`src/rtl/wide_add_seq.sv`:
```
// Word-serial wide add/subtract: one K-bit ripple-carry slice is reused for W
// cycles, LSW first, with the inter-word carry held in a register.
module wide_add_seq #(
    parameter int K = 8,
    parameter int W = 4
) (
    input  logic           clk,
    input  logic           rst_n,
    input  logic           start,
    input  logic           sub,
    input  logic [K*W-1:0] a,
    input  logic [K*W-1:0] b,
    output logic           ready,
    output logic           busy,
    output logic           done,
    output logic [K*W-1:0] sum,
    output logic           carry_out,
    output logic           overflow
);

    localparam int N  = K * W;
    localparam int CW = (W > 1) ? $clog2(W) : 1;

    typedef enum logic [1:0] {IDLE, RUN, DONE} state_t;

    state_t         state, next_state;
    logic [CW-1:0]  idx;
    logic           carry;
    logic           sub_q;
    logic [N-1:0]   a_q, b_q, work, next_work;
    logic           accept, last;
    logic [K-1:0]   a_word, b_word, s_word;
    logic [K:0]     chain;

    assign last = (idx == CW'(W - 1));

    always_comb begin
        next_state = state;
        accept     = 1'b0;
        case (state)
            IDLE: if (start) begin
                next_state = RUN;
                accept     = 1'b1;
            end
            RUN:  if (last) next_state = DONE;
            DONE: if (start) begin
                next_state = RUN;
                accept     = 1'b1;
            end else begin
                next_state = IDLE;
            end
            default: next_state = IDLE;
        endcase
    end

    assign a_word = a_q[idx*K +: K];
    assign b_word = b_q[idx*K +: K] ^ {K{sub_q}};

    // The single adder slice: an explicit ripple chain, one full adder per bit.
    always_comb begin
        chain[0] = carry;
        for (int i = 0; i < K; i++) begin
            s_word[i]   = a_word[i] ^ b_word[i] ^ chain[i];
            chain[i+1]  = (a_word[i] & b_word[i]) | (chain[i] & (a_word[i] ^ b_word[i]));
        end
    end

    always_comb begin
        next_work = work;
        next_work[idx*K +: K] = s_word;
    end

    // NOTE: state and datapath use non-blocking assignments so every register
    // samples the pre-edge values; blocking here would create ordering races.
    always_ff @(posedge clk) begin
        if (!rst_n) state <= IDLE;
        else        state <= next_state;
    end

    always_ff @(posedge clk) begin
        if (!rst_n) begin
            a_q       <= '0;
            b_q       <= '0;
            sub_q     <= 1'b0;
            work      <= '0;
            idx       <= '0;
            carry     <= 1'b0;
            sum       <= '0;
            carry_out <= 1'b0;
            overflow  <= 1'b0;
        end else if (accept) begin
            a_q   <= a;
            b_q   <= b;
            sub_q <= sub;
            idx   <= '0;
            carry <= sub;
        end else if (state == RUN) begin
            work  <= next_work;
            carry <= chain[K];
            if (!last) begin
                idx <= idx + 1'b1;
            end else begin
                // Final word: publish the whole result and flags on the same edge.
                sum       <= next_work;
                carry_out <= chain[K];
                overflow  <= (a_q[N-1] == (b_q[N-1] ^ sub_q)) && (s_word[K-1] != a_q[N-1]);
            end
        end
    end

    assign ready = (state == IDLE) || (state == DONE);
    assign busy  = (state == RUN);
    assign done  = (state == DONE);

endmodule

```
`config.mk`:
```
export PLATFORM = ihp-sg13g2
export DESIGN_NAME = wide_add_seq
export DESIGN_NICKNAME = d
export VERILOG_FILES = /design/src/rtl/wide_add_seq.sv
export SDC_FILE = /design/constraint.sdc
export NUM_CORES = 1
export LEC_CHECK = 0
export BUFFER_PORTS_ARGS = -buffer_cell sg13g2_buf_4
export CORE_ASPECT_RATIO = 0.7
export CORE_MARGIN = 17
export CORE_UTILIZATION = 35
export CTS_CLUSTER_SIZE = 4
export DETAILED_ROUTE_END_ITERATION = 8
export PLACE_DENSITY = 0.62
export SLEW_MARGIN = 20
export SYNTH_ARGS = -nofsm -noshare
export SYNTH_HDL_FRONTEND = slang
export SYNTH_SLANG_ARGS = --single-unit
```
`constraint.sdc`:
```
create_clock -name clk -period 3.3 [get_ports clk]
set_input_delay 0.165 -clock clk [delete_from_list [all_inputs] [get_ports clk]]
set_output_delay 0.165 -clock clk [all_outputs]
set_load 0.05 [all_outputs]
```
`ihp-sg13g2_excerpts/config.mk`:
```
# Excerpt of ihp-sg13g2/config.mk
# A value set with ?= is a default, which the design's own settings replace.
export DONT_USE_CELLS += \
sg13g2_lgcp_1 \
sg13g2_sighold \
sg13g2_slgcp_1 \
sg13g2_dfrbp_2
export MIN_ROUTING_LAYER    ?= Metal2
export MAX_ROUTING_LAYER    ?= Metal5
```
`ihp-sg13g2_excerpts/tech.lef`:
```
# Excerpt of ihp-sg13g2/lef/sg13g2_tech.lef
LAYER Metal2
  TYPE ROUTING ;
  DIRECTION VERTICAL ;
  PITCH 0.48 ;
  WIDTH 0.20 ;
END Metal2
LAYER Metal3
  TYPE ROUTING ;
  DIRECTION HORIZONTAL ;
  PITCH 0.42 ;
  WIDTH 0.20 ;
END Metal3
LAYER Metal4
  TYPE ROUTING ;
  DIRECTION VERTICAL ;
  PITCH 0.48 ;
  WIDTH 0.20 ;
END Metal4
LAYER Metal5
  TYPE ROUTING ;
  DIRECTION HORIZONTAL ;
  PITCH 0.42 ;
  WIDTH 0.20 ;
END Metal5
# Excerpt of ihp-sg13g2/lef/sg13g2_stdcell.lef
SITE CoreSite
  CLASS CORE ;
  SIZE 0.48 BY 3.78 ;
END CoreSite
```
`ihp-sg13g2_excerpts/setRC.tcl`:
```
# Excerpt of ihp-sg13g2/setRC.tcl
# Resistance in kohm and capacitance in pF, per um of wire. Final timing uses extracted values instead.
set_layer_rc -layer Metal2 -resistance 2.53519E-03 -capacitance 1.69121E-04
set_layer_rc -layer Metal3 -resistance 1.54329E-03 -capacitance 1.82832E-04
set_layer_rc -layer Metal4 -resistance 6.31424E-04 -capacitance 1.66454E-04
set_layer_rc -layer Metal5 -resistance 6.84051E-04 -capacitance 8.57431E-05
set_wire_rc -signal -resistance 2.07259E-03 -capacitance 1.73072E-04
set_wire_rc -clock -resistance 2.48603E-03 -capacitance 1.44812E-04
```
`ihp-sg13g2_excerpts/cells.lib`:
```
/* Parts of the Liberty data used for synthesis and timing (excerpt, values as in the source).
   Cells: for some kinds of gate, the type with the most total area after synthesis (run 1). Some
   cells of the worst setup path after layout (run 1) are included. Delay tables are given for some
   arcs of that path. Further tables are examples, with their first few index points only.
   Everything else is left out. */
/* ihp-sg13g2/lib/sg13g2_stdcell_typ_1p20V_25C.lib */
library (sg13g2_stdcell_typ_1p20V_25C) {
  delay_model : table_lookup;
  capacitive_load_unit (1,pf);
  leakage_power_unit : "1pW";
  time_unit : "1ns";
  voltage_unit : "1V";
  input_threshold_pct_fall : 50;
  input_threshold_pct_rise : 50;
  nom_temperature : 25;
  nom_voltage : 1.2;
  output_threshold_pct_fall : 50;
  output_threshold_pct_rise : 50;
  slew_lower_threshold_pct_fall : 20;
  slew_lower_threshold_pct_rise : 20;
  slew_upper_threshold_pct_fall : 80;
  slew_upper_threshold_pct_rise : 80;
  operating_conditions (sg13g2_stdcell_typ_1p20V_25C) {
    process : 1;
    temperature : 25;
    voltage : 1.2;
  }
  power_lut_template (POWER_7x7ds1) {
    variable_1 : input_transition_time;
    variable_2 : total_output_net_capacitance;
  }
  lu_table_template (TIMING_DELAY_7x7ds1) {
    variable_1 : input_net_transition;
    variable_2 : total_output_net_capacitance;
  }
  power_lut_template (passive_POWER_7x1ds1) {
    variable_1 : input_transition_time;
  }
  cell (sg13g2_a21oi_1) {
    area : 9.072;
    cell_leakage_power : 114.477;
    pin (Y) {
      direction : "output";
      function : "!((A1*A2)+B1)";
    }
    pin (A1) {
      direction : "input";
      capacitance : 0.00301392;
    }
    pin (A2) {
      direction : "input";
      capacitance : 0.00304949;
    }
    pin (B1) {
      direction : "input";
      capacitance : 0.00287829;
    }
  }
  cell (sg13g2_a21oi_2) {
    area : 14.5152;
    pin (Y) {
      direction : "output";
      function : "!((A1*A2)+B1)";
      timing () {
        related_pin : "A1";
        timing_sense : negative_unate;
        timing_type : combinational;
        cell_rise (TIMING_DELAY_7x7ds1) {
          index_1 ("0.0186, 0.0966, 0.174, 0.3294, 0.6408, 1.263, 2.5074");
          index_2 ("0.001, 0.0468, 0.078, 0.1296, 0.216, 0.36, 0.6");
          values ( \
            "0.0426892, 0.17852, 0.269002, 0.418546, 0.668609, 1.08553, 1.78121", \
            "0.0672979, 0.210893, 0.301835, 0.45173, 0.702437, 1.11971, 1.81559", \
            "0.0802396, 0.238021, 0.330107, 0.480263, 0.7311, 1.14825, 1.84389", \
            "0.0951889, 0.285704, 0.384, 0.537452, 0.789222, 1.20678, 1.90207", \
            "0.110399, 0.361723, 0.476112, 0.64425, 0.905577, 1.32634, 2.02224", \
            "0.124845, 0.46811, 0.612654, 0.813549, 1.10723, 1.55231, 2.25791", \
            "0.1438, 0.608124, 0.804323, 1.06648, 1.4228, 1.93615, 2.69882" \
          );
        }
      }
    }
    pin (A1) {
      direction : "input";
      capacitance : 0.00581304;
    }
    pin (A2) {
      direction : "input";
      capacitance : 0.00608028;
    }
    pin (B1) {
      direction : "input";
      capacitance : 0.00564011;
    }
  }
  cell (sg13g2_dfrbpq_1) {
    area : 48.9888;
    cell_leakage_power : 510.516;
    pin (Q) {
      direction : "output";
      function : "IQ";
      timing () {
        related_pin : "CLK";
        timing_sense : non_unate;
        timing_type : rising_edge;
        cell_rise (TIMING_DELAY_7x7ds1) {
          index_1 ("0.0186, 0.0966, 0.174, 0.3294, 0.6408, 1.263, 2.5074");
          index_2 ("0.001, 0.0234, 0.039, 0.0648, 0.108, 0.18, 0.3");
          values ( \
            "0.156312, 0.221556, 0.264872, 0.336742, 0.456284, 0.655461, 0.98727", \
            "0.193883, 0.259702, 0.303134, 0.374646, 0.494267, 0.693571, 1.02603", \
            "0.219552, 0.28525, 0.328671, 0.400172, 0.519756, 0.718981, 1.05283", \
            "0.258003, 0.323679, 0.367198, 0.438686, 0.558207, 0.75734, 1.0894", \
            "0.313349, 0.378983, 0.422406, 0.494019, 0.613563, 0.812697, 1.14462", \
            "0.389671, 0.455303, 0.498808, 0.570266, 0.689911, 0.889149, 1.22102", \
            "0.492522, 0.55849, 0.601935, 0.673454, 0.793027, 0.992345, 1.32417" \
          );
        }
      }
    }
    pin (CLK) {
      direction : "input";
      capacitance : 0.00276968;
      internal_power () {
        rise_power (passive_POWER_7x1ds1) {
          index_1 ("0.0186, 0.0966");
          values ( \
            "0.0110468, 0.0106605" \
          );
        }
      }
    }
    pin (D) {
      direction : "input";
      capacitance : 0.00141962;
    }
    pin (RESET_B) {
      direction : "input";
      capacitance : 0.00508666;
    }
    ff (IQ,IQN) {
      clear : "RESET_B'";
      clocked_on : "CLK";
      next_state : "D";
    }
  }
  cell (sg13g2_mux4_1) {
    area : 38.1024;
    cell_leakage_power : 464.975;
    pin (X) {
      direction : "output";
      function : "(A0*(!S0*!S1))+(A1*(S0*!S1))+(A2*(!S0*S1))+(A3*(S0*S1))";
    }
    pin (A0) {
      direction : "input";
      capacitance : 0.0027824;
    }
    pin (A1) {
      direction : "input";
      capacitance : 0.00275974;
    }
    pin (A2) {
      direction : "input";
      capacitance : 0.00278105;
    }
    pin (A3) {
      direction : "input";
      capacitance : 0.00284281;
    }
    pin (S0) {
      direction : "input";
      capacitance : 0.00824878;
    }
    pin (S1) {
      direction : "input";
      capacitance : 0.00501805;
    }
  }
  cell (sg13g2_nand2_1) {
    area : 7.2576;
    cell_leakage_power : 81.2456;
    pin (Y) {
      direction : "output";
      function : "!(A*B)";
      internal_power () {
        related_pin : "B";
        rise_power (POWER_7x7ds1) {
          index_1 ("0.0186, 0.0966, 0.174");
          index_2 ("0.001, 0.0234");
          values ( \
            "0.00191815, 0.00206323", \
            "0.00176814, 0.00192937", \
            "0.00188254, 0.00186873" \
          );
        }
      }
    }
    pin (A) {
      direction : "input";
      capacitance : 0.00288593;
    }
    pin (B) {
      direction : "input";
      capacitance : 0.00297812;
    }
  }
  cell (sg13g2_nor3_1) {
    area : 9.072;
    pin (Y) {
      direction : "output";
      function : "!(A+B+C)";
      timing () {
        related_pin : "A";
        timing_sense : negative_unate;
        timing_type : combinational;
        cell_fall (TIMING_DELAY_7x7ds1) {
          index_1 ("0.0186, 0.0966, 0.174, 0.3294, 0.6408, 1.263, 2.5074");
          index_2 ("0.001, 0.0234, 0.039, 0.0648, 0.108, 0.18, 0.3");
          values ( \
            "0.0278029, 0.0786997, 0.112268, 0.167292, 0.258999, 0.411497, 0.665395", \
            "0.0590057, 0.125673, 0.161481, 0.217407, 0.309087, 0.461483, 0.715203", \
            "0.0774816, 0.161785, 0.203353, 0.263944, 0.358093, 0.510699, 0.764345", \
            "0.102843, 0.216692, 0.26917, 0.342482, 0.448096, 0.60715, 0.861856", \
            "0.136892, 0.296937, 0.368279, 0.46441, 0.595926, 0.780998, 1.05418", \
            "0.17963, 0.408639, 0.510187, 0.642554, 0.821055, 1.05737, 1.38524", \
            "0.229591, 0.550907, 0.699447, 0.892119, 1.14014, 1.46802, 1.89721" \
          );
        }
      }
    }
    pin (A) {
      direction : "input";
      capacitance : 0.00301098;
    }
    pin (B) {
      direction : "input";
      capacitance : 0.00302226;
    }
    pin (C) {
      direction : "input";
      capacitance : 0.00289876;
    }
  }
}
```
; ---- Use of the excerpt's cells after synthesis (run 1)
[synth_cells_by_type]
columns = cell, n, area_um2
row1 = dfrbpq_1, 128, 6270.6
row2 = nand2_1, 197, 1429.7
row3 = a21oi_1, 112, 1016.1
row4 = mux4_1, 16, 609.6
row5 = nor3_1, 11, 99.8
row6 = a21oi_2, 2, 29.0
row7 = other types (27), 204, 1919.6
row8 = all cells, 670, 11374.4

; ---- Slew, load and delay along the final worst setup path (run 1)
; Extracted parasitics: loads include the wires, and delays are computed at the effective capacitance, not at the whole load.
[layout_launch]
kind = register to register
launch_clk_at_ns = 0.3695
[layout_arcs]
columns = cell, pins, edge_in_out, input_wire_delay_ns, in_slew_ns, fanout, load_pF, arc_delay_ns, out_arrival_ns
row1 = dfrbpq_1, CLK to Q, rise to rise, 0.0000, 0.0226, 8, 0.0839, 0.3905, 0.7600
row2 = buf_1, A to X, rise to rise, 0.0005, 0.3419, 7, 0.0285, 0.2184, 0.9790
row3 = buf_1, A to X, rise to rise, 0.0002, 0.1237, 6, 0.0738, 0.2962, 1.2754
row4 = mux4_1, S0 to X, rise to fall, 0.0016, 0.3036, 3, 0.0225, 0.3675, 1.6446
row5 = nand2_2, B to Y, fall to rise, 0.0005, 0.1064, 5, 0.0194, 0.0855, 1.7306
row6 = nand3b_1, B to Y, rise to fall, 0.0002, 0.0692, 1, 0.0078, 0.1154, 1.8462
row7 = nor3_2, C to Y, fall to rise, 0.0001, 0.0992, 2, 0.0101, 0.1124, 1.9587
row8 = nor3_1, A to Y, rise to fall, 0.0001, 0.1063, 1, 0.0065, 0.0781, 2.0369
row9 = a21oi_2, A1 to Y, fall to rise, 0.0001, 0.0550, 2, 0.0108, 0.0839, 2.1208
row10 = xnor2_1, A to Y, rise to rise, 0.0001, 0.0736, 5, 0.0280, 0.2353, 2.3562
row11 = mux2_1, S to X, rise to fall, 0.0003, 0.2524, 1, 0.0068, 0.2256, 2.5821
row12 = a21oi_2, A2 to Y, fall to rise, 0.0000, 0.0446, 1, 0.0020, 0.0633, 2.6454
[layout_path_end]
arrival_ns = 2.6454
t_required_ns = 3.5408
slack_ns = 0.8954

==> run metrics, run 1 <==
status finished, violations left; failing checks fanout limit; first-pass GRT wire length 38.49 mm; WP data required 3.54 ns; initial DRC count 193; commonest non-fill, non-tap cell in the layout nand2_1; worst hold endpoint b_q[0]$_SDFFE_PN0P_; Placeable Area 0.03170 mm²; Final Hold Fails 0; # nets final 1,096; GP Congestion 0.4986; largest net degree at the start of global routing 17; htree depth 5; row count 39; Layout area overhead 43.71%; reg2reg start idx[0]$_SDFFE_PP0P_; Via density 5.156; Die H 184.8 µm; Metal4 wire length 254 µm; TritonCTS buffer count 49; Synth cell types 33; hold path start start; reg2reg path depth 11; initial antenna violation count 0; worst min path class input pin to flip-flop; GRT overflow 0; clk_skew 0.01004 ns; unrepaired setup endpoints after global routing no; via count 5,290; Tot GR Track Use 7.251%; final-report max-slew violation count 0; Detail Route Antenna Nets 0; Worst R2R End overflow$_SDFFE_PN0P_; wirelength, routed 24.12 mm; Final min period 2.405 ns; TritonCTS clock tree done; xor/xnor cell area share of the yosys netlist 2.425%; Tap Cells 0; Crit Path Category flip-flop to flip-flop; Simple-Gate Fraction of Synth Area 19.89%; # setup viols final 0; die area 0.04611 mm²; post-synthesis compound-gate area fraction 11.85%; vias in the first global route 5,865; CP Max Fanout 8; sum of routed wire segments on Metal2 11.49 mm; max-fanout violation count 1; share of the yosys chip area belonging to registers 55.13%; Syn Area/Cell 16.98 µm²; post-synthesis mux area share 5.679%; Cells after Synth 670; Metal3 wire length 12.37 mm; main combinational cell family by area after synthesis simple AND/OR/NAND/NOR gates; startpoint type of the worst setup path flip-flop; power per cell area 279.3 mW/mm²; period utilization 72.87%; CTS Buffer Depth 3; Least-Margin Pin Slew 0.4842 ns; CTS Root Cell buf_8; DIE WIDTH 249.5 µm; CP endpoint kind flip-flop; Max Clock Freq 415.9 MHz; synth warn 1; Final Util 51.56%; # diodes 0; sum of negative setup slack 0 ns; r2r setup slk 0.90 ns; Max VDD drop 4886 µV; Initial Utilization 35.88%; Static Leak 1072 nW; Cell Area, Synth 0.01137 mm²; Post-CTS Resized 0; MaxCap Viol Count 0; Post CTS Setup Buffer Count 0; # IOs 105; number of synthesized register bits 128; worst path arrival time 2.65 ns; drt wl/cell 23.51 µm; relative slew slack 80.69%; IO buf count 104; most frequent cells in the layout 197 x nand2_1, 128 x dfrbpq_1, 128 x tiehi; Reg clk slew, reported paths 0.02 ns; clk sinks 128; fraction of layout cells with a size suffix above 1 16.08%; post-DP HPWL 18.74 mm; clock latency on the worst-skew pair 0.37 ns; CTS Hold Buffers Added 65; worst hold stages 4; Remaining DRCs 0; Detailed Routing Iterations Pass 1 4
==> synthesized netlist by cell type <==
library cell	instances	area share (%)
a21o_1	3	0.33
nor3_2	1	0.14
nor2b_1	3	0.24
a21oi_1	112	8.9
nand2_1	197	13
mux4_1	16	5.4
nor4_2	3	0.57
tiehi	1	0.064
nor2b_2	2	0.22
nand2b_1	5	0.40
dfrbpq_1	128	55
inv_1	19	0.91
buf_1	41	2.6
inv_2	1	0.064
and3_1	1	0.11
a22oi_1	1	0.095
buf_8	1	0.21
xor2_1	3	0.38
or2_1	3	0.24
mux2_1	2	0.32
buf_4	1	0.13
xnor2_1	16	2.0
nand3b_1	1	0.11
nand2_2	2	0.19
nor2_1	42	2.7
buf_16	2	0.80
a21oi_2	2	0.26
nor3_1	11	0.88
and2_2	1	0.096
o21ai_1	28	2.2
buf_2	3	0.24
and2_1	9	0.72
nand3_1	9	0.72
==> metrics by stage <==
step           hold WS, ns  area, µm²  std cells  worst slack, ns  power, mW
5_1_grt            0.07141      16350       1026           0.6577      4.714
2_1_floorplan       0.2668      12300        797            1.516      2.413
4_1_cts            0.05713      16350       1026           0.8858      4.586
3_5_place_dp        0.2865      13780        912           0.8863      2.527
6_report           0.08632      16350       1026           0.8954      4.566
3_3_place_gp        0.2809      13780        912           0.9604      2.524
==> state kept, by name, summed over array words and instances, names as in the netlist <==
signal and flops:
idx 2, overflow 1, sum 32, b_q 32, work 24, state 2
sub_q 1, a_q 32, carry_out 1, carry 1
==> report_power, final <==
| group | total (mW) | switching (mW) | internal [mW] |
|---|---|---|---|
| Sequential | 2.21 | 0.0264 | 2.18 |
| Clock | 2.01 | 0.573 | 1.43 |
| Combinational | 0.353 | 0.180 | 0.173 |
==> critical path, cell delays in order (launching register included) <==
cell and delay, ns:
dfrbpq_1 0.39, buf_1 0.22, buf_1 0.30, mux4_1 0.37, nand2_2 0.09, nand3b_1 0.12, nor3_2 0.11, nor3_1 0.08
a21oi_2 0.08, xnor2_1 0.24, mux2_1 0.23, a21oi_2 0.06
==> layout make-up <==
class                      count  area [µm²]
fill                        1793       15360
sequential                   128        6271
multi-input combinational    473        4532
timing repair buffer         228        2999
clock buffer                  49        1504
tie                          128       929.0
inverter                      20       110.7
==> logic make-up after synthesis <==
logic type	count (synthesis)
AOI/OAI and AO/OA	146
xor gates and xnor gates	19
buffers and inverters	68
DFF	128
muxes	18
other	1
and+or+nand+nor	290
==> worst max-delay path by stage <==
stage                        start                     to  slack [ns]  depth (start not counted)
6_report       idx[0]$_SDFFE_PP0P_  overflow$_SDFFE_PN0P_        0.90                         11
5_1_grt        idx[0]$_SDFFE_PP0P_  work[22]$_SDFFE_PN0P_        0.66                         12
4_1_cts        idx[0]$_SDFFE_PP0P_  work[22]$_SDFFE_PN0P_        0.89                         12
3_5_place_dp   idx[0]$_SDFFE_PP0P_  overflow$_SDFFE_PN0P_        0.89                         11
3_3_place_gp   idx[0]$_SDFFE_PP0P_  overflow$_SDFFE_PN0P_        0.96                         12
2_1_floorplan  idx[0]$_SDFFE_PP0P_  overflow$_SDFFE_PN0P_        1.52                         11
==> metal layers <==
layer	global-route usage, %	share of wire [%]	vias up
Metal5	0	0	-
Metal4	0.06682	1.1	0
Metal3	13.51	51	35
Metal2	15.58	48	2329
Metal1	-	-	2926
Power figures use the tool's default switching activity.
==> inputs of run 2 (changes only) <==
Clock period 3.3 ns to 2.3 ns, I/O delays scaled along.
==> run 2 against run 1 <==
Compared with the run above:
- the run still ends with fanout limit unresolved
- cell count up 0.88%
- global-route usage is 0.080 points higher
- core utilization rose by 0.30 points
- worst hold slack worse by 0.058 ns
- first-iteration DRC count increased by 6.2%
- highest routed layer unchanged
==> run metrics, run 2 (synthesis gave the netlist of run 1 again) <==
status finished, violations left; failing checks fanout limit; startpoint type of the worst setup path flip-flop; fillcell total 1,766; die area 0.04611 mm²; Die H 184.8 µm; MaxCap Viol Count 0; Static Leak 1076 nW; GP Congestion 0.4985; wirelength, routed 24.68 mm; WP data required 2.54 ns; Placement Setup Slack 0.04263 ns; largest net degree at the start of global routing 17; DP Area 0.01385 mm²; Crit Path Category flip-flop to flip-flop; Reg clk slew, reported paths 0.02 ns; Placeable Area 0.03170 mm²; initial DRC count 205; worst min path class input pin to flip-flop; Initial Utilization 35.88%; DIE WIDTH 249.5 µm; # IOs 105; Critical Path Max Stage Delay 0.28 ns; Max Clock Freq 490.9 MHz; final-report max-slew violation count 0; clk sinks 128; # setup viols final 0; Least-Margin Pin Slew 0.5168 ns; Detail Route Antenna Nets 0; max-fanout violation count 1; post-DP HPWL 18.99 mm; CP bufs+invs 1; Metal3 wire length 12.49 mm; TritonCTS clock tree done; power per cell area 399.6 mW/mm²; relative slew slack 79.39%; initial antenna violation count 0; Remaining DRCs 0; Metal4 wire length 125 µm; CTS Buffer Depth 3; biggest regs a_q x32, b_q x32, sum x32; Final Hold Fails 0; htree depth 5; vias in the first global route 5,975; top layer in use Metal4; Register Area 0.006272 mm²; cell family with most CP delay simple AND/OR/NAND/NOR gates; via count 5,278; Tot GR Track Use 7.331%; sum of routed wire segments on Metal2 12.06 mm; CTS Root Cell buf_8; drt wl/cell 23.84 µm; Via density 5.100; first-pass GRT wire length 39.05 mm; Final Util 51.86%; fin area 0.01644 mm²; worst path cell trace buf_2, mux4_1, xnor2_1, nand2_2, nand3_1, nand3_1, nor4_2, o21ai_1, xor2_1, o21ai_1, nor2_1; # nets final 1,105; Tap Cells 0; commonest non-fill, non-tap cell in the layout nand2_1; Multi-input gate area 0.004532 mm²; IO buf count 104; Max VDD drop 9258 µV; sum of negative setup slack 0 ns; unrepaired setup endpoints after global routing no; worst path arrival time 2.28 ns; TritonCTS buffer count 49; clock latency on the worst-skew pair 0.37 ns; setup ws final 0.2631 ns; period utilization 88.56%; Detailed Routing Iterations Pass 1 4; # diodes 0; most frequent cells in the layout 197 x nand2_1, 128 x tiehi, 127 x dfrbpq_1; row count 39; clk_skew 0.007455 ns; CP max stage cell dfrbpq_2; fraction of layout cells with a size suffix above 1 16.71%; Layout area overhead 44.54%; CP Max Fanout 8; GRT overflow 0; r2r setup slk 0.26 ns; CP endpoint kind flip-flop; Final min period 2.037 ns
run 2: cell count changes in the layout (fill, tap and decap cells not counted):
| cell | before | now |
|---|---|---|
| buf_2 | 0 | 6 |
| buf_8 | 33 | 34 |
| buf_1 | 59 | 61 |
| dfrbpq_1 | 128 | 127 |
| dfrbpq_2 | 0 | 1 |
run 2: tightest hold or removal path: cells and delay by family:
family                 cells  cell delay, ns
and+or+nand+nor            2            0.13
buffers and inverters      1            0.06
AOI/OAI and AO/OA          1            0.05
run 2: final timing paths:
path | cells after the start | start | to
worst max-delay path | 11 | idx[0]$_SDFFE_PP0P_ | work[22]$_SDFFE_PN0P_
worst min-delay path | 4 | sub | sub_q$_SDFFE_PN0P_
worst max register to register | 11 | idx[0]$_SDFFE_PP0P_ | work[22]$_SDFFE_PN0P_
worst min register to register | 2 | work[12]$_SDFFE_PN0P_ | work[12]$_SDFFE_PN0P_
run 2: area by class of cell:
type                            instances  share of cell area (%)
Inverter                               20                  0.6732
Sequential cell                       128                   38.15
Multi-Input combinational cell        473                   27.57
Clock buffer                           49                   9.149
Tie cell                              128                   5.651
Timing Repair Buffer                  237                   18.81
run 2: where the power goes:
group          total (mW)  internal (mW)  switching [mW]
Sequential           3.16           3.13          0.0377
Combinational       0.523          0.256           0.266
Clock                2.88           2.06           0.825
Total                6.57           5.44            1.13
run 2: what timing repair did:
item,CTS,global route
hold endpoints to repair,67,0
endpoints found under the setup margin,0,13
hold buffers,65,0
resized for setup,0,2
setup buffers,0,2
run 2: per-layer routing:
layer,track usage (%),vias to the layer above
Metal1,-,2943
Metal2,15.95,2314
Metal3,13.56,21
Metal4,0,0
Metal5,0,-
run 2: stage by stage:
step	hold WS [ns]	std cells	total power [mW]
after floorplan	0.2208	797	3.461
after global placement	0.2827	919	3.628
after detailed placement	0.2857	919	3.633
after CTS	0.008953	1033	6.588
after global routing	0.02758	1035	6.776
final	0.02829	1035	6.570
==> inputs of run 3 (changes only) <==
Settings changed: ABC_AREA set to 1, PLACE_DENSITY 0.62 to 0.61.
==> run 3 against run 2 <==
Compared with the run above:
- non-clock buffer count rose by 1
- critical endpoint is now sum[23]$_SDFFE_PN0P_
- worst hold slack got worse by 0.030 ns
- synthesized cell count is 7.3% higher
- the flow finishes with violations (hold timing, fanout limit)
- sequential share of layout area rose by 0.062 points
- via count is 6.7% higher
==> run metrics, run 3 <==
status finished, violations left; failing checks hold timing, fanout limit; Metal3 wire length 13.36 mm; Max VDD drop 6979 µV; Max Clock Freq 475.5 MHz; Tot GR Track Use 7.788%; most frequent cells after synthesis 128 x dfrbpq_1, 127 x a21oi_1, 119 x o21ai_1, 85 x inv_1, 67 x nand2_1; fraction of layout cells with a size suffix above 1 17.22%; number of synthesized register bits 128; Syn Area/Cell 15.88 µm²; Final Hold Fails 1; Metal4 wire length 279 µm; biggest area consumer among synthesized cells dfrbpq_1; MaxCap Viol Count 0; GRT overflow 0; xor/xnor cell area share of the yosys netlist 2.543%; Layout area overhead 43.82%; CTS Root Cell buf_8; post-synth top area share 54.93%; Least-Margin Pin Slew 0.3278 ns; htree depth 5; r2r setup slk 0.20 ns; startpoint type of the worst setup path flip-flop; via count 5,629; Remaining DRCs 0; top layer in use Metal4; reg2reg start idx[1]$_SDFFE_PP0P_; share of the yosys chip area belonging to registers 54.93%; Placement Setup Slack 0.1672 ns; CP endpoint kind flip-flop; wirelength, routed 26.37 mm; Static Leak 1079 nW; cell family with most CP delay simple AND/OR/NAND/NOR gates; Cells after Synth 719; WP data required 2.54 ns; Setup crit start idx[1]$_SDFFE_PP0P_; Die H 185.1 µm; fillcell total 1,802; Crit Path Category flip-flop to flip-flop; initial DRC count 203; clock latency on the worst-skew pair 0.37 ns; Register Area 0.006274 mm²; Detail Route Antenna Nets 0; DIE WIDTH 249.9 µm; # diodes 0; largest net degree at the start of global routing 17; final total power 6.694 mW; Critical Path Max Stage Delay 0.23 ns; clk_skew 0.008772 ns; worst path arrival time 2.34 ns; CP bufs+invs 3; unrepaired setup endpoints after global routing no; worst min path class input pin to flip-flop; vias in the first global route 6,179; Via density 5.212; Worst setup endpoint sum[23]$_SDFFE_PN0P_; Top FF cell, synth dfrbpq_1; worst path cell trace buf_2, nor2_2, buf_1, buf_1, a22oi_1, and2_1, xnor2_1, nand2_2, nand2_2, nand2_2, nand2_2, nand2_2, nand2_2, nand2_2, nand3_1, nand2_2, nand2_2, nand3_1, nor2b_1; main combinational cell family by area after synthesis compound AO/OA/AOI/OAI gates; # nets final 1,150; CTS Buffer Depth 3; post-DP HPWL 20.60 mm; Detailed Routing Iterations Pass 1 4; top-count cell post-synth dfrbpq_1; row count 39; Synth cell types 25; post-synthesis compound-gate area fraction 22.88%; dominant cells by area after synthesis dfrbpq_1 55%, a21oi_1 10%, o21ai_1 9.5%; # setup viols final 0; worst hold stages 3; setup ws final 0.1969 ns; Multi-input gate area 0.004146 mm²; Final min period 2.103 ns; relative slew slack 86.93%; # IOs 105; first-pass GRT wire length 41.08 mm; reg2reg path depth 19; Cell Area, Synth 0.01142 mm²; IO buf count 104; max-fanout violation count 1; Critical Path Stages 19; Initial Utilization 35.93%; TritonCTS clock tree done; Placeable Area 0.03177 mm²; Final Util 51.68%; period utilization 91.44%; sum of routed wire segments on Metal2 12.72 mm; CP max stage cell dfrbpq_2; commonest non-fill, non-tap cell in the layout tiehi; initial antenna violation count 0; sum of negative setup slack 0 ns; Simple-Gate Fraction of Synth Area 10.89%; Worst R2R End sum[23]$_SDFFE_PN0P_; final-report max-slew violation count 0; biggest regs a_q x32, b_q x32, sum x32; GP Congestion 0.5053; Tap Cells 0; most used cell, CP nand2_2; most frequent cells in the layout 128 x tiehi, 127 x a21oi_1, 126 x dfrbpq_1; Final Hold Slack -0.001846 ns; power per cell area 407.7 mW/mm²; drt wl/cell 24.41 µm; TritonCTS buffer count 49; clk sinks 128; die area 0.04625 mm²; post-synthesis mux area share 0%; CP Max Fanout 8; Reg clk slew, reported paths 0.02 ns; synth warn 1
run 3: worst min-delay path by stage:
| stage | startpoint | to |
|---|---|---|
| 2_1_floorplan | sub | sub_q$_SDFFE_PN0P_ |
| 3_3_place_gp | a_q[15]$_SDFFE_PN0P_ | a_q[15]$_SDFFE_PN0P_ |
| 3_5_place_dp | a_q[14]$_SDFFE_PN0P_ | a_q[14]$_SDFFE_PN0P_ |
| 4_1_cts | b[16] | b_q[16]$_SDFFE_PN0P_ |
| 5_1_grt | b[5] | b_q[5]$_SDFFE_PN0P_ |
| 6_report | b[16] | b_q[16]$_SDFFE_PN0P_ |
run 3: what timing repair did:
action / in CTS / in global routing
setup buffers: 0 / 2
endpoints found under the hold margin: 62 / 0
endpoints found under the setup margin: 0 / 6
resized for setup: 0 / 3
hold buffers: 61 / 0
run 3: where the power goes:
group          internal (mW)  switching (mW)  total, mW
Clock                   2.06           0.834       2.89
Combinational          0.254           0.347      0.600
Sequential              3.16          0.0422       3.20
run 3: layer usage:
layer	vias up	track usage, %
Metal2	2483	16.85
Metal1	3085	-
Metal5	-	0
Metal3	61	14.48
Metal4	0	0
run 3: area by class of cell:
type	instances	share of cell area (%)
timing repair buffer	238	18.61
clock buffer	49	9.161
tie	128	5.658
inverter	90	3.105
multi-input combinational	447	25.25
sequential	128	38.21
run 3: stage by stage:
| stage | cell area (µm²) | hold WS (ns) | instances |
|---|---|---|---|
| floorplan | 12340 | 0.2181 | 846 |
| global placement | 13880 | 0.2793 | 968 |
| detailed placement | 13880 | 0.2801 | 968 |
| CTS | 16380 | 0.002914 | 1078 |
| global route | 16420 | 0.01337 | 1080 |
| finish | 16420 | -0.001846 | 1080 |
run 3: kinds of logic after synthesis:
logic type      after synthesis
compound gates              279
simple gates                148
buf+inv                     143
flops                       128
xor+xnor                     20
other cells                   1
run 3: worst register-to-register path: cells and delay by family, from the launching register on:
family / cells / stage delay, ns
flops: 1 / 0.23
buf+inv: 3 / 0.50
xor+xnor: 1 / 0.13
simple gates: 14 / 1.00
compound gates: 1 / 0.11
